$ cat src/rtl/oa22_drv_pkg.sv
`default_nettype none
// +----------------------------------------------------------------------+
// | oa22_drv_pkg : shared types and helpers for the OA22 vector driver   |
// | Revision 1.0                                                         |
// +----------------------------------------------------------------------+
package oa22_drv_pkg;

  typedef enum logic [1:0] {
    IDLE  = 2'd0,
    DRIVE = 2'd1,
    FIN   = 2'd2
  } drv_state_t;

  localparam logic MODE_BIN  = 1'b0;
  localparam logic MODE_GRAY = 1'b1;

  // OA22 truth function: vec[0]=IN1 .. vec[3]=IN4
  function automatic logic oa22_exp(input logic [3:0] vec);
    return (vec[0] | vec[1]) & (vec[2] | vec[3]);
  endfunction

  function automatic logic [2:0] popcount4(input logic [3:0] v);
    return {2'b00, v[0]} + {2'b00, v[1]} + {2'b00, v[2]} + {2'b00, v[3]};
  endfunction

endpackage
`default_nettype wire

$ cat src/rtl/oa22_vec_gen.sv
`default_nettype none
// +----------------------------------------------------------------------+
// | oa22_vec_gen : sequence index to input vector (binary or Gray order) |
// | Revision 1.0                                                         |
// +----------------------------------------------------------------------+
module oa22_vec_gen
  import oa22_drv_pkg::*;
(
  input  logic [3:0] i_idx,
  input  logic       i_mode,
  output logic [3:0] o_vec
);

  assign o_vec = (i_mode == MODE_GRAY) ? (i_idx ^ (i_idx >> 1)) : i_idx;

endmodule
`default_nettype wire

$ cat src/rtl/oa22_vector_driver.sv
`default_nettype none
// +----------------------------------------------------------------------+
// | oa22_vector_driver : OA22X2 stimulus driver with activity/mismatch   |
// | statistics. Revision 1.0                                             |
// +----------------------------------------------------------------------+
module oa22_vector_driver
  import oa22_drv_pkg::*;
#(
  parameter int CNT_W    = 16,
  parameter int HOLD_CYC = 2
) (
  input  logic             CLK,
  input  logic             RSTB,
  input  logic             START,
  input  logic             MODE,
  input  logic [7:0]       PASSES,
  output logic             IN1,
  output logic             IN2,
  output logic             IN3,
  output logic             IN4,
  input  logic             Q,
  output logic             BUSY,
  output logic             DONE,
  output logic [3:0]       VEC_IDX,
  output logic [CNT_W-1:0] MISMATCH_CNT,
  output logic [CNT_W-1:0] QTOG_CNT,
  output logic [CNT_W-1:0] DRVTOG_CNT,
  output logic             ERR
);

  localparam logic [7:0] HOLD_LAST = 8'(HOLD_CYC - 1);

  drv_state_t       state_q, state_d;
  logic [3:0]       idx_q, idx_d;
  logic [7:0]       pass_q, pass_d;
  logic [7:0]       last_pass_q, last_pass_d;
  logic [7:0]       hold_q, hold_d;
  logic             mode_q, mode_d;
  logic [3:0]       in_q, in_d;
  logic             q_prev_q, q_prev_d;
  logic             err_q, err_d;
  logic [CNT_W-1:0] mis_cnt_q, mis_cnt_d;
  logic [CNT_W-1:0] qtog_cnt_q, qtog_cnt_d;
  logic [CNT_W-1:0] drvtog_cnt_q, drvtog_cnt_d;

  logic [3:0]       vec_cur;
  logic [3:0]       vec_nxt;

  oa22_vec_gen u_gen_cur (
    .i_idx  (idx_q),
    .i_mode (mode_q),
    .o_vec  (vec_cur)
  );

  oa22_vec_gen u_gen_nxt (
    .i_idx  (idx_q + 4'd1),
    .i_mode (mode_q),
    .o_vec  (vec_nxt)
  );

  function automatic logic [CNT_W-1:0] sat_add(input logic [CNT_W-1:0] cnt,
                                               input logic [2:0]       inc);
    logic [CNT_W:0] sum;
    sum = {1'b0, cnt} + {{(CNT_W-2){1'b0}}, inc};
    return sum[CNT_W] ? {CNT_W{1'b1}} : sum[CNT_W-1:0];
  endfunction

  always_comb begin
    state_d      = state_q;
    idx_d        = idx_q;
    pass_d       = pass_q;
    last_pass_d  = last_pass_q;
    hold_d       = hold_q;
    mode_d       = mode_q;
    in_d         = in_q;
    q_prev_d     = q_prev_q;
    err_d        = err_q;
    mis_cnt_d    = mis_cnt_q;
    qtog_cnt_d   = qtog_cnt_q;
    drvtog_cnt_d = drvtog_cnt_q;

    case (state_q)
      IDLE: begin
        in_d = 4'b0000;
        if (START) begin
          state_d      = DRIVE;
          mode_d       = MODE;
          last_pass_d  = (PASSES == 8'd0) ? 8'd0 : PASSES - 8'd1;
          idx_d        = 4'd0;
          pass_d       = 8'd0;
          hold_d       = 8'd0;
          q_prev_d     = 1'b0;
          err_d        = 1'b0;
          mis_cnt_d    = '0;
          qtog_cnt_d   = '0;
          drvtog_cnt_d = '0;
        end
      end

      DRIVE: begin
        hold_d = hold_q + 8'd1;
        if (hold_q == HOLD_LAST) begin
          if (Q != oa22_exp(vec_cur)) begin
            mis_cnt_d = sat_add(mis_cnt_q, 3'd1);
            err_d     = 1'b1;
          end
          if (Q != q_prev_q) begin
            qtog_cnt_d = sat_add(qtog_cnt_q, 3'd1);
          end
          q_prev_d = Q;
          hold_d   = 8'd0;
          // The last vector of the last pass drops straight back to 0000
          if (idx_q == 4'd15 && pass_q == last_pass_q) begin
            state_d = FIN;
            in_d    = 4'b0000;
          end else begin
            idx_d = idx_q + 4'd1;
            in_d  = vec_nxt;
            if (idx_q == 4'd15) begin
              pass_d = pass_q + 8'd1;
            end
          end
          drvtog_cnt_d = sat_add(drvtog_cnt_q, popcount4(in_q ^ in_d));
        end
      end

      FIN: begin
        state_d = IDLE;
        in_d    = 4'b0000;
      end

      default: begin
        state_d = IDLE;
        in_d    = 4'b0000;
      end
    endcase
  end

  always_ff @(posedge CLK or negedge RSTB) begin
    if (!RSTB) begin
      state_q      <= IDLE;
      idx_q        <= 4'd0;
      pass_q       <= 8'd0;
      last_pass_q  <= 8'd0;
      hold_q       <= 8'd0;
      mode_q       <= MODE_BIN;
      in_q         <= 4'b0000;
      q_prev_q     <= 1'b0;
      err_q        <= 1'b0;
      mis_cnt_q    <= '0;
      qtog_cnt_q   <= '0;
      drvtog_cnt_q <= '0;
    end else begin
      state_q      <= state_d;
      idx_q        <= idx_d;
      pass_q       <= pass_d;
      last_pass_q  <= last_pass_d;
      hold_q       <= hold_d;
      mode_q       <= mode_d;
      in_q         <= in_d;
      q_prev_q     <= q_prev_d;
      err_q        <= err_d;
      mis_cnt_q    <= mis_cnt_d;
      qtog_cnt_q   <= qtog_cnt_d;
      drvtog_cnt_q <= drvtog_cnt_d;
    end
  end

  assign {IN4, IN3, IN2, IN1} = in_q;
  assign BUSY         = (state_q == DRIVE);
  assign DONE         = (state_q == FIN);
  assign VEC_IDX      = idx_q;
  assign MISMATCH_CNT = mis_cnt_q;
  assign QTOG_CNT     = qtog_cnt_q;
  assign DRVTOG_CNT   = drvtog_cnt_q;
  assign ERR          = err_q;

endmodule
`default_nettype wire
$ cat config.mk
export PLATFORM = ihp-sg13g2
export DESIGN_NAME = oa22_vector_driver
export DESIGN_NICKNAME = d
export VERILOG_FILES = /design/src/rtl/oa22_drv_pkg.sv /design/src/rtl/oa22_vec_gen.sv /design/src/rtl/oa22_vector_driver.sv
export SDC_FILE = /design/constraint.sdc
export NUM_CORES = 1
export LEC_CHECK = 0
export BUFFER_PORTS_ARGS = -buffer_cell sg13g2_buf_4
export CORE_ASPECT_RATIO = 0.8
export CORE_UTILIZATION = 63
export CTS_CLUSTER_SIZE = 6
export DETAILED_ROUTE_END_ITERATION = 12
export PLACE_DENSITY = 0.88
export SLEW_MARGIN = 20
export SYNTH_ARGS = -nofsm -noshare
export SYNTH_HDL_FRONTEND = slang
export SYNTH_SLANG_ARGS = --single-unit
export TNS_END_PERCENT = 50
$ cat constraint.sdc
create_clock -name CLK -period 3.45 [get_ports CLK]
set_input_delay 0.5175 -clock CLK [delete_from_list [all_inputs] [get_ports CLK]]
set_output_delay 0.5175 -clock CLK [all_outputs]
set_load 0.02 [all_outputs]
==> impl_metrics.json, run 1 <==
{
  "place_area_um2": 10300,
  "end_kind": "flop",
  "syn-num-nets": 643,
  "place_congestion": 0.477,
  "fp.dieArea_um2": 24600,
  "tightest_slew_ns": 0.487,
  "antenna_left": 0,
  "regToRegSetupSlack_ns": 1.19,
  "switchingPower_uw": 289,
  "wl_um": 17900,
  "cp_cell_sequence": "buf_1 -> and2_1 -> a221oi_1 -> xor2_1 -> xnor2_1 -> a21o_1 -> a21oi_2 -> nand4_1 -> nand4_1",
  "wl_per_cell_um": 24.3,
  "grt_pass1_wl_um": 29300,
  "grt_usage": 0.102,
  "netlist_area_um2": 9340,
  "grt-ovfl-total": 0,
  "post-route-util": 0.747,
  "critPathArrivalTime_ns": 2.45,
  "required_ns": 3.64,
  "path_common_cell": "nand4_1",
  "drc_errors": 0,
  "layout_common_cells": "dfrbpq_1 (85), o21ai_1 (84), buf_4 (72), inv_1 (63), nand2_1 (63)",
  "clock_sinks": 85,
  "drv_fanout": 1,
  "peakVddDrop_uv": 4850,
  "reg2reg_from": "VEC_IDX[1]",
  "min_to": "last_pass_q[2]",
  "synth_comb_area_leader": "simple AND/OR/NAND/NOR gates",
  "p_comb_frac": 0.022,
  "status": "finished with violations",
  "dr_total_vias": 4921,
  "ys_types": 34,
  "critPathMaxFanout": 8,
  "hold_buffers": 0,
  "start_kind": "flop",
  "cts.path.max_buffers": 2,
  "nWellTaps": 0,
  "fin_skew_ns": 0.00617,
  "synth-compound-area-share": 0.186,
  "cts_resized": 0,
  "io_buffers": 71,
  "yosys.area_share.simple": 0.230,
  "layout_commonest_cell": "dfrbpq_1",
  "synth-seq-cells": 85,
  "final_nets": 741,
  "grt_pass1_vias": 4689,
  "worstSkewPairLatency_ns": 0.34,
  "initial_core_util": 0.650,
  "seq_area_frac_synth": 0.446,
  "switching_share": 0.148,
  "htree_levels": 4,
  "dp.cells": 709,
  "fin_crit_ns": 2.26,
  "synthFlopType": "dfrbpq_1",
  "critical_path_class": "reg -> reg",
  "first_pass_iters": 5,
  "numCtsBuffers": 17,
  "setup_viol": 0,
  "synthXorXnorAreaFrac": 0.0482,
  "fin_area_um2": 10700,
  "failed_checks": "fanout limit",
  "power_density_nw_per_um2": 182,
  "path_clk_slew_ns": 0.03,
  "cp_slowest_cell": "nand4_1",
  "synthMuxAreaShare": 0.0136,
  "drive_above_1_share": 0.126,
  "finalCritPeriodShare": 0.655,
  "pin_count": 72,
  "internal_power_uw": 1660,
  "syn_avg_cell_area_um2": 14.8,
  "syn_to_final_growth_pct": 15.1,
  "num_rows": 28,
  "die_h_um": 144,
  "grt_max_degree": 17,
  "postCtsSetupBuffers": 0,
  "power_uw": 1950,
  "diodes": 0,
  "synthCells": 630,
  "grt_antenna_before_repair": 0,
  "root_buffer": "buf_4",
  "drv_slew": 0,
  "core_um2": 14400,
  "worstHoldStart": "last_pass_q[2]",
  "die_x_um": 171,
  "finalSetupTns_ns": 0,
  "leakage_uw": 0.301,
  "critPathMaxStageDelay_ns": 0.45,
  "fmax_ghz": 0.442,
  "slew-limit-headroom": 0.806,
  "tritoncts": "built",
  "hold_viol_final": 0,
  "via_per_inst": 6.68,
  "rr_endpoint": "DRVTOG_CNT[4]",
  "rsz0062_at_grt": "false",
  "dp_hpwl_um": 13900,
  "drtIter0Drc": 496,
  "drv_cap": 0,
  "ys.warnings.count": 1,
  "hold_depth": 2,
  "hp-class": "reg -> reg",
  "p_clk_frac": 0.317,
  "reg2regPathDepth": 9,
  "sequentialPowerShare": 0.661,
  "finalNonFillerCells": 737
}
stage by stage:
stage	setup WS, ns	hold WS, ns
3_5_place_dp	1.24	0.286
6_report	1.19	0.294
4_1_cts	1.22	0.296
2_1_floorplan	1.61	0.270
5_1_grt	0.965	0.320
3_3_place_gp	1.37	0.281
sequential cells by signal, summed over array words and instances, names as in the netlist:
| signal | cells |
|---|---|
| pass_q | 8 |
| QTOG_CNT | 16 |
| hold_q | 8 |
| mode_q | 1 |
| VEC_IDX | 4 |
| last_pass_q | 8 |
| ERR | 1 |
| in_q | 4 |
| MISMATCH_CNT | 16 |
| state_q | 2 |
| DRVTOG_CNT | 16 |
| q_prev_q | 1 |
Yosys cell counts (all sizes together), types with 16 or more instances:
library cell | count | area, um2
a22oi | 22 | 239
nor2 | 50 | 367
a21oi | 47 | 432
inv | 52 | 283
xnor2 | 21 | 305
nand3 | 29 | 263
buf | 40 | 423
a21o | 16 | 205
nand2 | 63 | 457
dfrbpq | 85 | 4160
o21ai | 84 | 762
power groups by stage:
stage,Sequential [uW],Combinational (uW),Clock (uW)
after global placement,1300,42.7,0
after floorplan,1310,8.50,0
after detailed placement,1300,44.2,0
final,1290,43.7,619
after CTS,1290,44.3,629
after global routing,1290,48.1,671
per-layer routing:
layer	part of all wire	wire, um	vias up	global-route usage
Metal4	0.061	1090	2	0.00208
Metal2	0.53	9470	2221	0.277
Metal1	-	-	2455	-
Metal3	0.41	7340	243	0.145
Metal5	0.00039	7	-	0
cell type report:
| type | instances | area, um2 |
|---|---|---|
| fill | 623 | 3630 |
| timing repair buffer | 119 | 1380 |
| clock buffer | 17 | 392 |
| multi-input combinational | 453 | 4470 |
| sequential | 85 | 4160 |
| inverter | 52 | 283 |
| clock inverter | 11 | 59.9 |
kinds of logic (layout without fill, tap and decap cells):
| group | after synthesis | count (layout) |
|---|---|---|
| XOR/XNOR | 31 | 31 |
| flip-flops | 85 | 85 |
| AND/OR/NAND/NOR | 239 | 239 |
| buffers and inverters | 92 | 199 |
| multiplexers | 7 | 7 |
| AO/OA/AOI/OAI | 176 | 176 |
worst max-delay path: cells and delay by family, from the launching register on:
kind	cells	cell delay, ns
buffers and inverters	1	0.14
XOR/XNOR	2	0.42
AO/OA/AOI/OAI	3	0.63
AND/OR/NAND/NOR	3	0.71
flip-flops	1	0.22
worst max path at each step:
stage / slack (ns) / end / startpoint
floorplan: 1.61 / DRVTOG_CNT[1] / mode_q
global placement: 1.37 / DRVTOG_CNT[8] / VEC_IDX[1]
detailed placement: 1.24 / DRVTOG_CNT[1] / VEC_IDX[1]
CTS: 1.22 / DRVTOG_CNT[4] / VEC_IDX[1]
global route: 0.96 / DRVTOG_CNT[4] / VEC_IDX[1]
finish: 1.19 / DRVTOG_CNT[4] / VEC_IDX[1]
Note: power is estimated with default switching activity, not from simulation.
==> run 2, diff against run 1 <==
- ABC_AREA: unset -> 1
- CORE_UTILIZATION: 63 -> 58
- PLACE_DENSITY: 0.88 -> 0.82
- clock period: 3.45 -> 2.2 ns (I/O delays scaled with it)
==> run 2 against run 1 <==
- the flow finishes with violations (fanout limit, setup timing)
- flip-flop and latch count is the same
- synthesized cell count is 1.7% higher
- wire length grew 16%
- die area up 1.7%
- via count up 4.7%
- first-iteration DRC count rose by 17%
- power rose to 2.7 times the previous value
- core utilization increased by 4.5 points
- non-clock buffer count up 94
- final cell count up 18%
- sequential power up 98%
- critical path depth up 21
- critical path type unchanged
==> impl_metrics.json, run 2 <==
{
  "status": "finished with violations",
  "failed_checks": "fanout limit, setup timing",
  "reg2reg_from": "VEC_IDX[1]",
  "tritoncts": "built",
  "diodes": 0,
  "hold_depth": 2,
  "rr_endpoint": "DRVTOG_CNT[1]",
  "path_buf_inv": 16,
  "die_h_um": 145,
  "antenna_left": 0,
  "grt_pass1_vias": 4780,
  "path_clk_slew_ns": 0.04,
  "root_buffer": "buf_4",
  "synthMuxAreaShare": 0.00619,
  "synth_comb_area_leader": "simple AND/OR/NAND/NOR gates",
  "synthFlopType": "dfrbpq_1",
  "pin_count": 72,
  "path_common_cell": "buf_1",
  "metal4_length_um": 2270,
  "drive_above_1_share": 0.256,
  "critPathMaxFanout": 4,
  "first_pass_iters": 5,
  "via_per_inst": 5.91,
  "numCtsBuffers": 17,
  "cts.path.max_buffers": 2,
  "power_density_nw_per_um2": 454,
  "ys_top_cells_by_area": "dfrbpq_1 (47%), nand2_1 (11%), inv_1 (7.2%)",
  "grt_usage": 0.104,
  "min_to": "mode_q",
  "fillers": 563,
  "io_buffers": 71,
  "worstHoldStart": "MODE",
  "critical_path_class": "reg -> reg",
  "layout_common_cells": "buf_1 (126), nand2_1 (115), inv_1 (105), dfrbpq_1 (76), buf_4 (73)",
  "grt-ovfl-total": 0,
  "seq_area_frac_synth": 0.474,
  "syn_avg_cell_area_um2": 13.7,
  "synth_top_area_frac": 0.474,
  "drc_errors": 0,
  "finalWorstSetupSlack_ns": -0.601,
  "fmax_ghz": 0.357,
  "grt_antenna_before_repair": 0,
  "rsz0062_at_grt": "true",
  "die_x_um": 173,
  "dp_hpwl_um": 13200,
  "drv_cap": 0,
  "place_congestion": 0.510,
  "leakage_uw": 0.285,
  "drv_fanout": 1,
  "start_kind": "flop",
  "regToRegSetupSlack_ns": -0.60,
  "wl_um": 20700,
  "wl_per_cell_um": 23.8,
  "fin_crit_ns": 2.80,
  "nWellTaps": 0,
  "critPathMaxStageDelay_ns": 0.21,
  "cp_slowest_cell": "dfrbpq_2",
  "yosys.area_share.simple": 0.275,
  "finalSetupTns_ns": -7.66,
  "required_ns": 2.43,
  "core_um2": 14500,
  "synthTopCellsByCount": "nand2_1 (129), inv_1 (116), dfrbpq_1 (85)",
  "wl_metal2_um": 10500,
  "drv_slew": 0,
  "peakVddDrop_uv": 10700,
  "worstSkewPairLatency_ns": 0.34,
  "grt_pass1_wl_um": 30400,
  "grt_max_degree": 17,
  "synthCells": 641,
  "crit_family": "buffers and inverters",
  "yosysMostFrequentCell": "nand2_1",
  "synth_area_leader_cell": "dfrbpq_1",
  "htree_levels": 4,
  "syn_to_final_growth_pct": 31.0,
  "critPathArrivalTime_ns": 3.03,
  "slew-limit-headroom": 0.893,
  "ys.warnings.count": 1,
  "path_depth": 30,
  "synth-compound-area-share": 0.113,
  "tightest_slew_ns": 0.269,
  "wl_metal3_um": 7950,
  "clock_sinks": 85,
  "syn-num-nets": 654,
  "hold_buffers": 0,
  "synthXorXnorAreaFrac": 0.0396,
  "synth-seq-cells": 85,
  "drtIter0Drc": 579,
  "preCtsSetupSlack_ns": -0.147,
  "layout_commonest_cell": "buf_1",
  "initial_core_util": 0.605,
  "netlist_area_um2": 8790,
  "hold_viol_final": 0,
  "reg2regPathDepth": 30,
  "finalCritPeriodShare": 1.27,
  "hp-class": "in -> reg",
  "fin_skew_ns": 0.00606,
  "ys_types": 28,
  "setup_viol": 17,
  "fp.dieArea_um2": 25100,
  "dr_total_vias": 5150,
  "num_rows": 28,
  "end_kind": "flop",
  "final_nets": 871
}
==> run 2: cell types whose count changed after synthesis, sizes merged, moves of 8 or more <==
cell / delta
and2: -12
a21o: -13
o21ai: -27
inv: +65
buf: -25
a22oi: -21
or2: -8
and4: -9
nor2: +11
nand3: -9
nand2: +102
==> run 2: final cells by class <==
type | count | area, um2 | area share
clock buffer | 21 | 421 | 0.0365
clock inverter | 11 | 59.9 | 0.00520
inverter | 117 | 682 | 0.0592
multi-input combinational | 424 | 3970 | 0.345
sequential | 85 | 4180 | 0.363
timing repair buffer | 213 | 2200 | 0.191
==> run 2: report_power, final <==
group	switching (uW)	internal (uW)
registers	123	2430
logic	1040	628
clock network	431	584
==> run 2: worst max-delay path by stage <==
| stage | startpoint | end | slack, ns |
|---|---|---|---|
| floorplan | VEC_IDX[0] | DRVTOG_CNT[12] | -0.30 |
| global placement | VEC_IDX[0] | DRVTOG_CNT[12] | 0.04 |
| detailed placement | VEC_IDX[0] | DRVTOG_CNT[0] | -0.15 |
| CTS | VEC_IDX[0] | DRVTOG_CNT[0] | -0.12 |
| global route | VEC_IDX[1] | DRVTOG_CNT[1] | -0.73 |
| finish | VEC_IDX[1] | DRVTOG_CNT[1] | -0.60 |
==> run 2: what timing repair did <==
| action | 4_1_cts | 5_1_grt |
|---|---|---|
| resized for setup | 27 | 65 |
| setup buffers | 50 | 33 |
| pin swaps | 8 | 14 |
| endpoints found under the setup margin | 44 | 51 |
==> run 2: stage by stage <==
stage,area [um2],hold slack (ns),cells,total power (uW),util
after detailed placement,10200,0.297,767,3860,0.700
after global routing,11500,0.160,871,5490,0.793
final,11500,0.188,871,5230,0.793
after floorplan,8800,0.276,641,3400,-
after CTS,11100,0.152,849,4990,0.765
after global placement,10200,0.292,767,3800,0.700
==> run 2: worst register-to-register path, delay by kind of cell, from the launching register on <==
kind | cells | stage delay, ns
compound gates | 1 | 0.12
xor+xnor | 1 | 0.13
buf+inv | 16 | 1.22
flops | 1 | 0.21
simple gates | 12 | 1.01
==> run 2: logic make-up (layout without fill, tap and decap cells) <==
| kind of cell | Yosys count | in the layout |
|---|---|---|
| flops | 85 | 85 |
| buf+inv | 132 | 362 |
| simple gates | 292 | 292 |
| compound gates | 105 | 105 |
| xor+xnor | 24 | 24 |
| mux | 3 | 3 |
==> run 2: routing by layer <==
layer / vias up / GRT usage / share of wire
Metal1: 2517 / - / -
Metal2: 2316 / 0.273 / 0.51
Metal3: 315 / 0.145 / 0.38
Metal4: 2 / 0.0100 / 0.11
Metal5: - / 0 / 0
==> run 3, diff against run 2 <==
- ABC_AREA: 1 -> unset
- CORE_UTILIZATION: 58 -> 59
- CTS_CLUSTER_SIZE: 6 -> 8
- PLACE_DENSITY: 0.82 -> 0.83
==> run 3 against run 2 <==
- core utilization is 6.0 points lower
- critical path type unchanged
- clock skew shrank 0.0013 ns
- hold slack better by 0.018 ns
- the flow finishes with violations (fanout limit)
- critical endpoint is now DRVTOG_CNT[12]
==> impl_metrics.json, run 3 (same netlist as run 1, synthesis figures left out) <==
{
  "grt-ovfl-total": 0,
  "power_density_nw_per_um2": 329,
  "grt_use_metal4": 0.00460,
  "multi_input_area_um2": 4470,
  "drv_fanout": 1,
  "tightest_slew_ns": 0.433,
  "path_buf_inv": 2,
  "hold_buffers": 0,
  "grt_max_degree": 17,
  "hold_viol_final": 0,
  "io_buffers": 71,
  "path_depth": 10,
  "wl_per_cell_um": 24.6,
  "critPathMaxStageDelay_ns": 0.22,
  "fp.dieArea_um2": 25900,
  "root_buffer": "buf_8",
  "crit_family": "compound AO/OA/AOI/OAI gates",
  "wl_um": 18600,
  "critPathArrivalTime_ns": 2.19,
  "layout_commonest_cell": "dfrbpq_1",
  "numCtsBuffers": 17,
  "required_ns": 2.35,
  "via_per_inst": 6.60,
  "first_pass_iters": 5,
  "rsz0062_at_grt": "false",
  "final_nets": 761,
  "grt_util_metal3": 0.143,
  "place_congestion": 0.481,
  "dr_total_vias": 4996,
  "path_clk_slew_ns": 0.03,
  "post-route-util": 0.733,
  "syn_to_final_growth_pct": 20.5,
  "fin_crit_ns": 2.04,
  "critPathMaxFanout": 7,
  "slew-limit-headroom": 0.827,
  "drtIter0Drc": 383,
  "grt_antenna_before_repair": 0,
  "drv_cap": 0,
  "grt_pass1_wl_um": 30300,
  "nWellTaps": 0,
  "setup_viol": 0,
  "end_kind": "flop",
  "diodes": 0,
  "die_x_um": 176,
  "hold_depth": 2,
  "layout_common_cells": "dfrbpq_1 (85), o21ai_1 (84), buf_4 (71), buf_1 (65)",
  "die_h_um": 148,
  "reg2regPathDepth": 10,
  "globalRoutemetal2Util": 0.263,
  "worstSkewPairLatency_ns": 0.29,
  "cts.path.max_buffers": 2,
  "fmax_ghz": 0.490,
  "fin_skew_ns": 0.00473,
  "cp_cell_sequence": "buf_1 -> mux2_1 -> a221oi_1 -> xor2_1 -> nand2_1 -> a21o_1 -> a21oi_2 -> buf_1 -> nand3_1 -> a221oi_1",
  "drv_slew": 0,
  "grt_pass1_vias": 4770,
  "status": "finished with violations",
  "peakVddDrop_uv": 10200,
  "initial_core_util": 0.608,
  "htree_levels": 4,
  "dp_hpwl_um": 13900,
  "start_kind": "flop",
  "grt_usage": 0.0989,
  "busiest_layer": "Metal2",
  "hp-class": "in -> reg",
  "clock_sinks": 85,
  "drc_errors": 0,
  "tritoncts": "built",
  "critical_path_class": "reg -> reg",
  "fillers": 675,
  "final-seq-area_um2": 4160,
  "core_um2": 15400,
  "cp_slowest_cell": "a21o_1",
  "pin_count": 72,
  "failed_checks": "fanout limit",
  "leakage_uw": 0.342,
  "antenna_left": 0,
  "finalCritPeriodShare": 0.927,
  "num_rows": 29,
  "drive_above_1_share": 0.127,
  "finalSetupTns_ns": 0
}
## run 3: changes by cell type in the layout (fill, tap and decap cells not counted), sizes merged, moves of 11 or more
cell,change
o21ai,+27
a21o,+13
and2,+12
inv,-65
nand2,-102
nor2,-11
a22oi,+21
buf,-78
## run 3: stage by stage
step	hold WS [ns]	worst slack, ns	cells	power (uW)	instance area (um2)
final	0.206	0.160	757	3710	11300
after global routing	0.193	0.000614	757	3790	11300
after global placement	0.283	0.283	718	2110	10400
after floorplan	0.270	0.356	630	2060	9340
after CTS	0.191	0.161	746	3730	11200
after detailed placement	0.289	0.168	718	2120	10400
## run 3: area by class of cell
class | count | area share
Clock buffer | 17 | 0.0666
Clock inverter | 11 | 0.00532
Inverter | 52 | 0.0251
Multi-Input combinational cell | 453 | 0.397
Sequential cell | 85 | 0.370
Timing Repair Buffer | 139 | 0.136
## run 3: metal layers
| layer | share of wire | vias up | wire [um] |
|---|---|---|---|
| Metal3 | 0.41 | 180 | 7710 |
| Metal4 | 0.051 | 3 | 943 |
| Metal5 | 0.0013 | - | 24 |
| Metal1 | - | 2497 | - |
| Metal2 | 0.53 | 2316 | 9960 |
## run 3: timing repair
action	in CTS	in global routing
setup endpoints to repair	0	4
endpoints found under the hold margin	0	0
setup buffers	0	11
resized for setup	0	0
## run 3: where the power goes
group	total, uW	internal [uW]	switching, uW
Combinational	70.4	29.6	40.8
Sequential	2030	2020	5.87
Clock	1610	1100	506
Total	3710	3150	553
## run 3: path summary, 6_finish.rpt
check	slack, ns	from	to
worst max-delay path	0.16	mode_q	DRVTOG_CNT[12]
worst min-delay path	0.21	PASSES[0]	last_pass_q[0]
worst max register to register	0.16	mode_q	DRVTOG_CNT[12]
worst min register to register	0.29	last_pass_q[2]	last_pass_q[2]
max in group asynchronous	1.36	RSTB	hold_q[3]
min in group asynchronous	0.25	RSTB	DRVTOG_CNT[5]
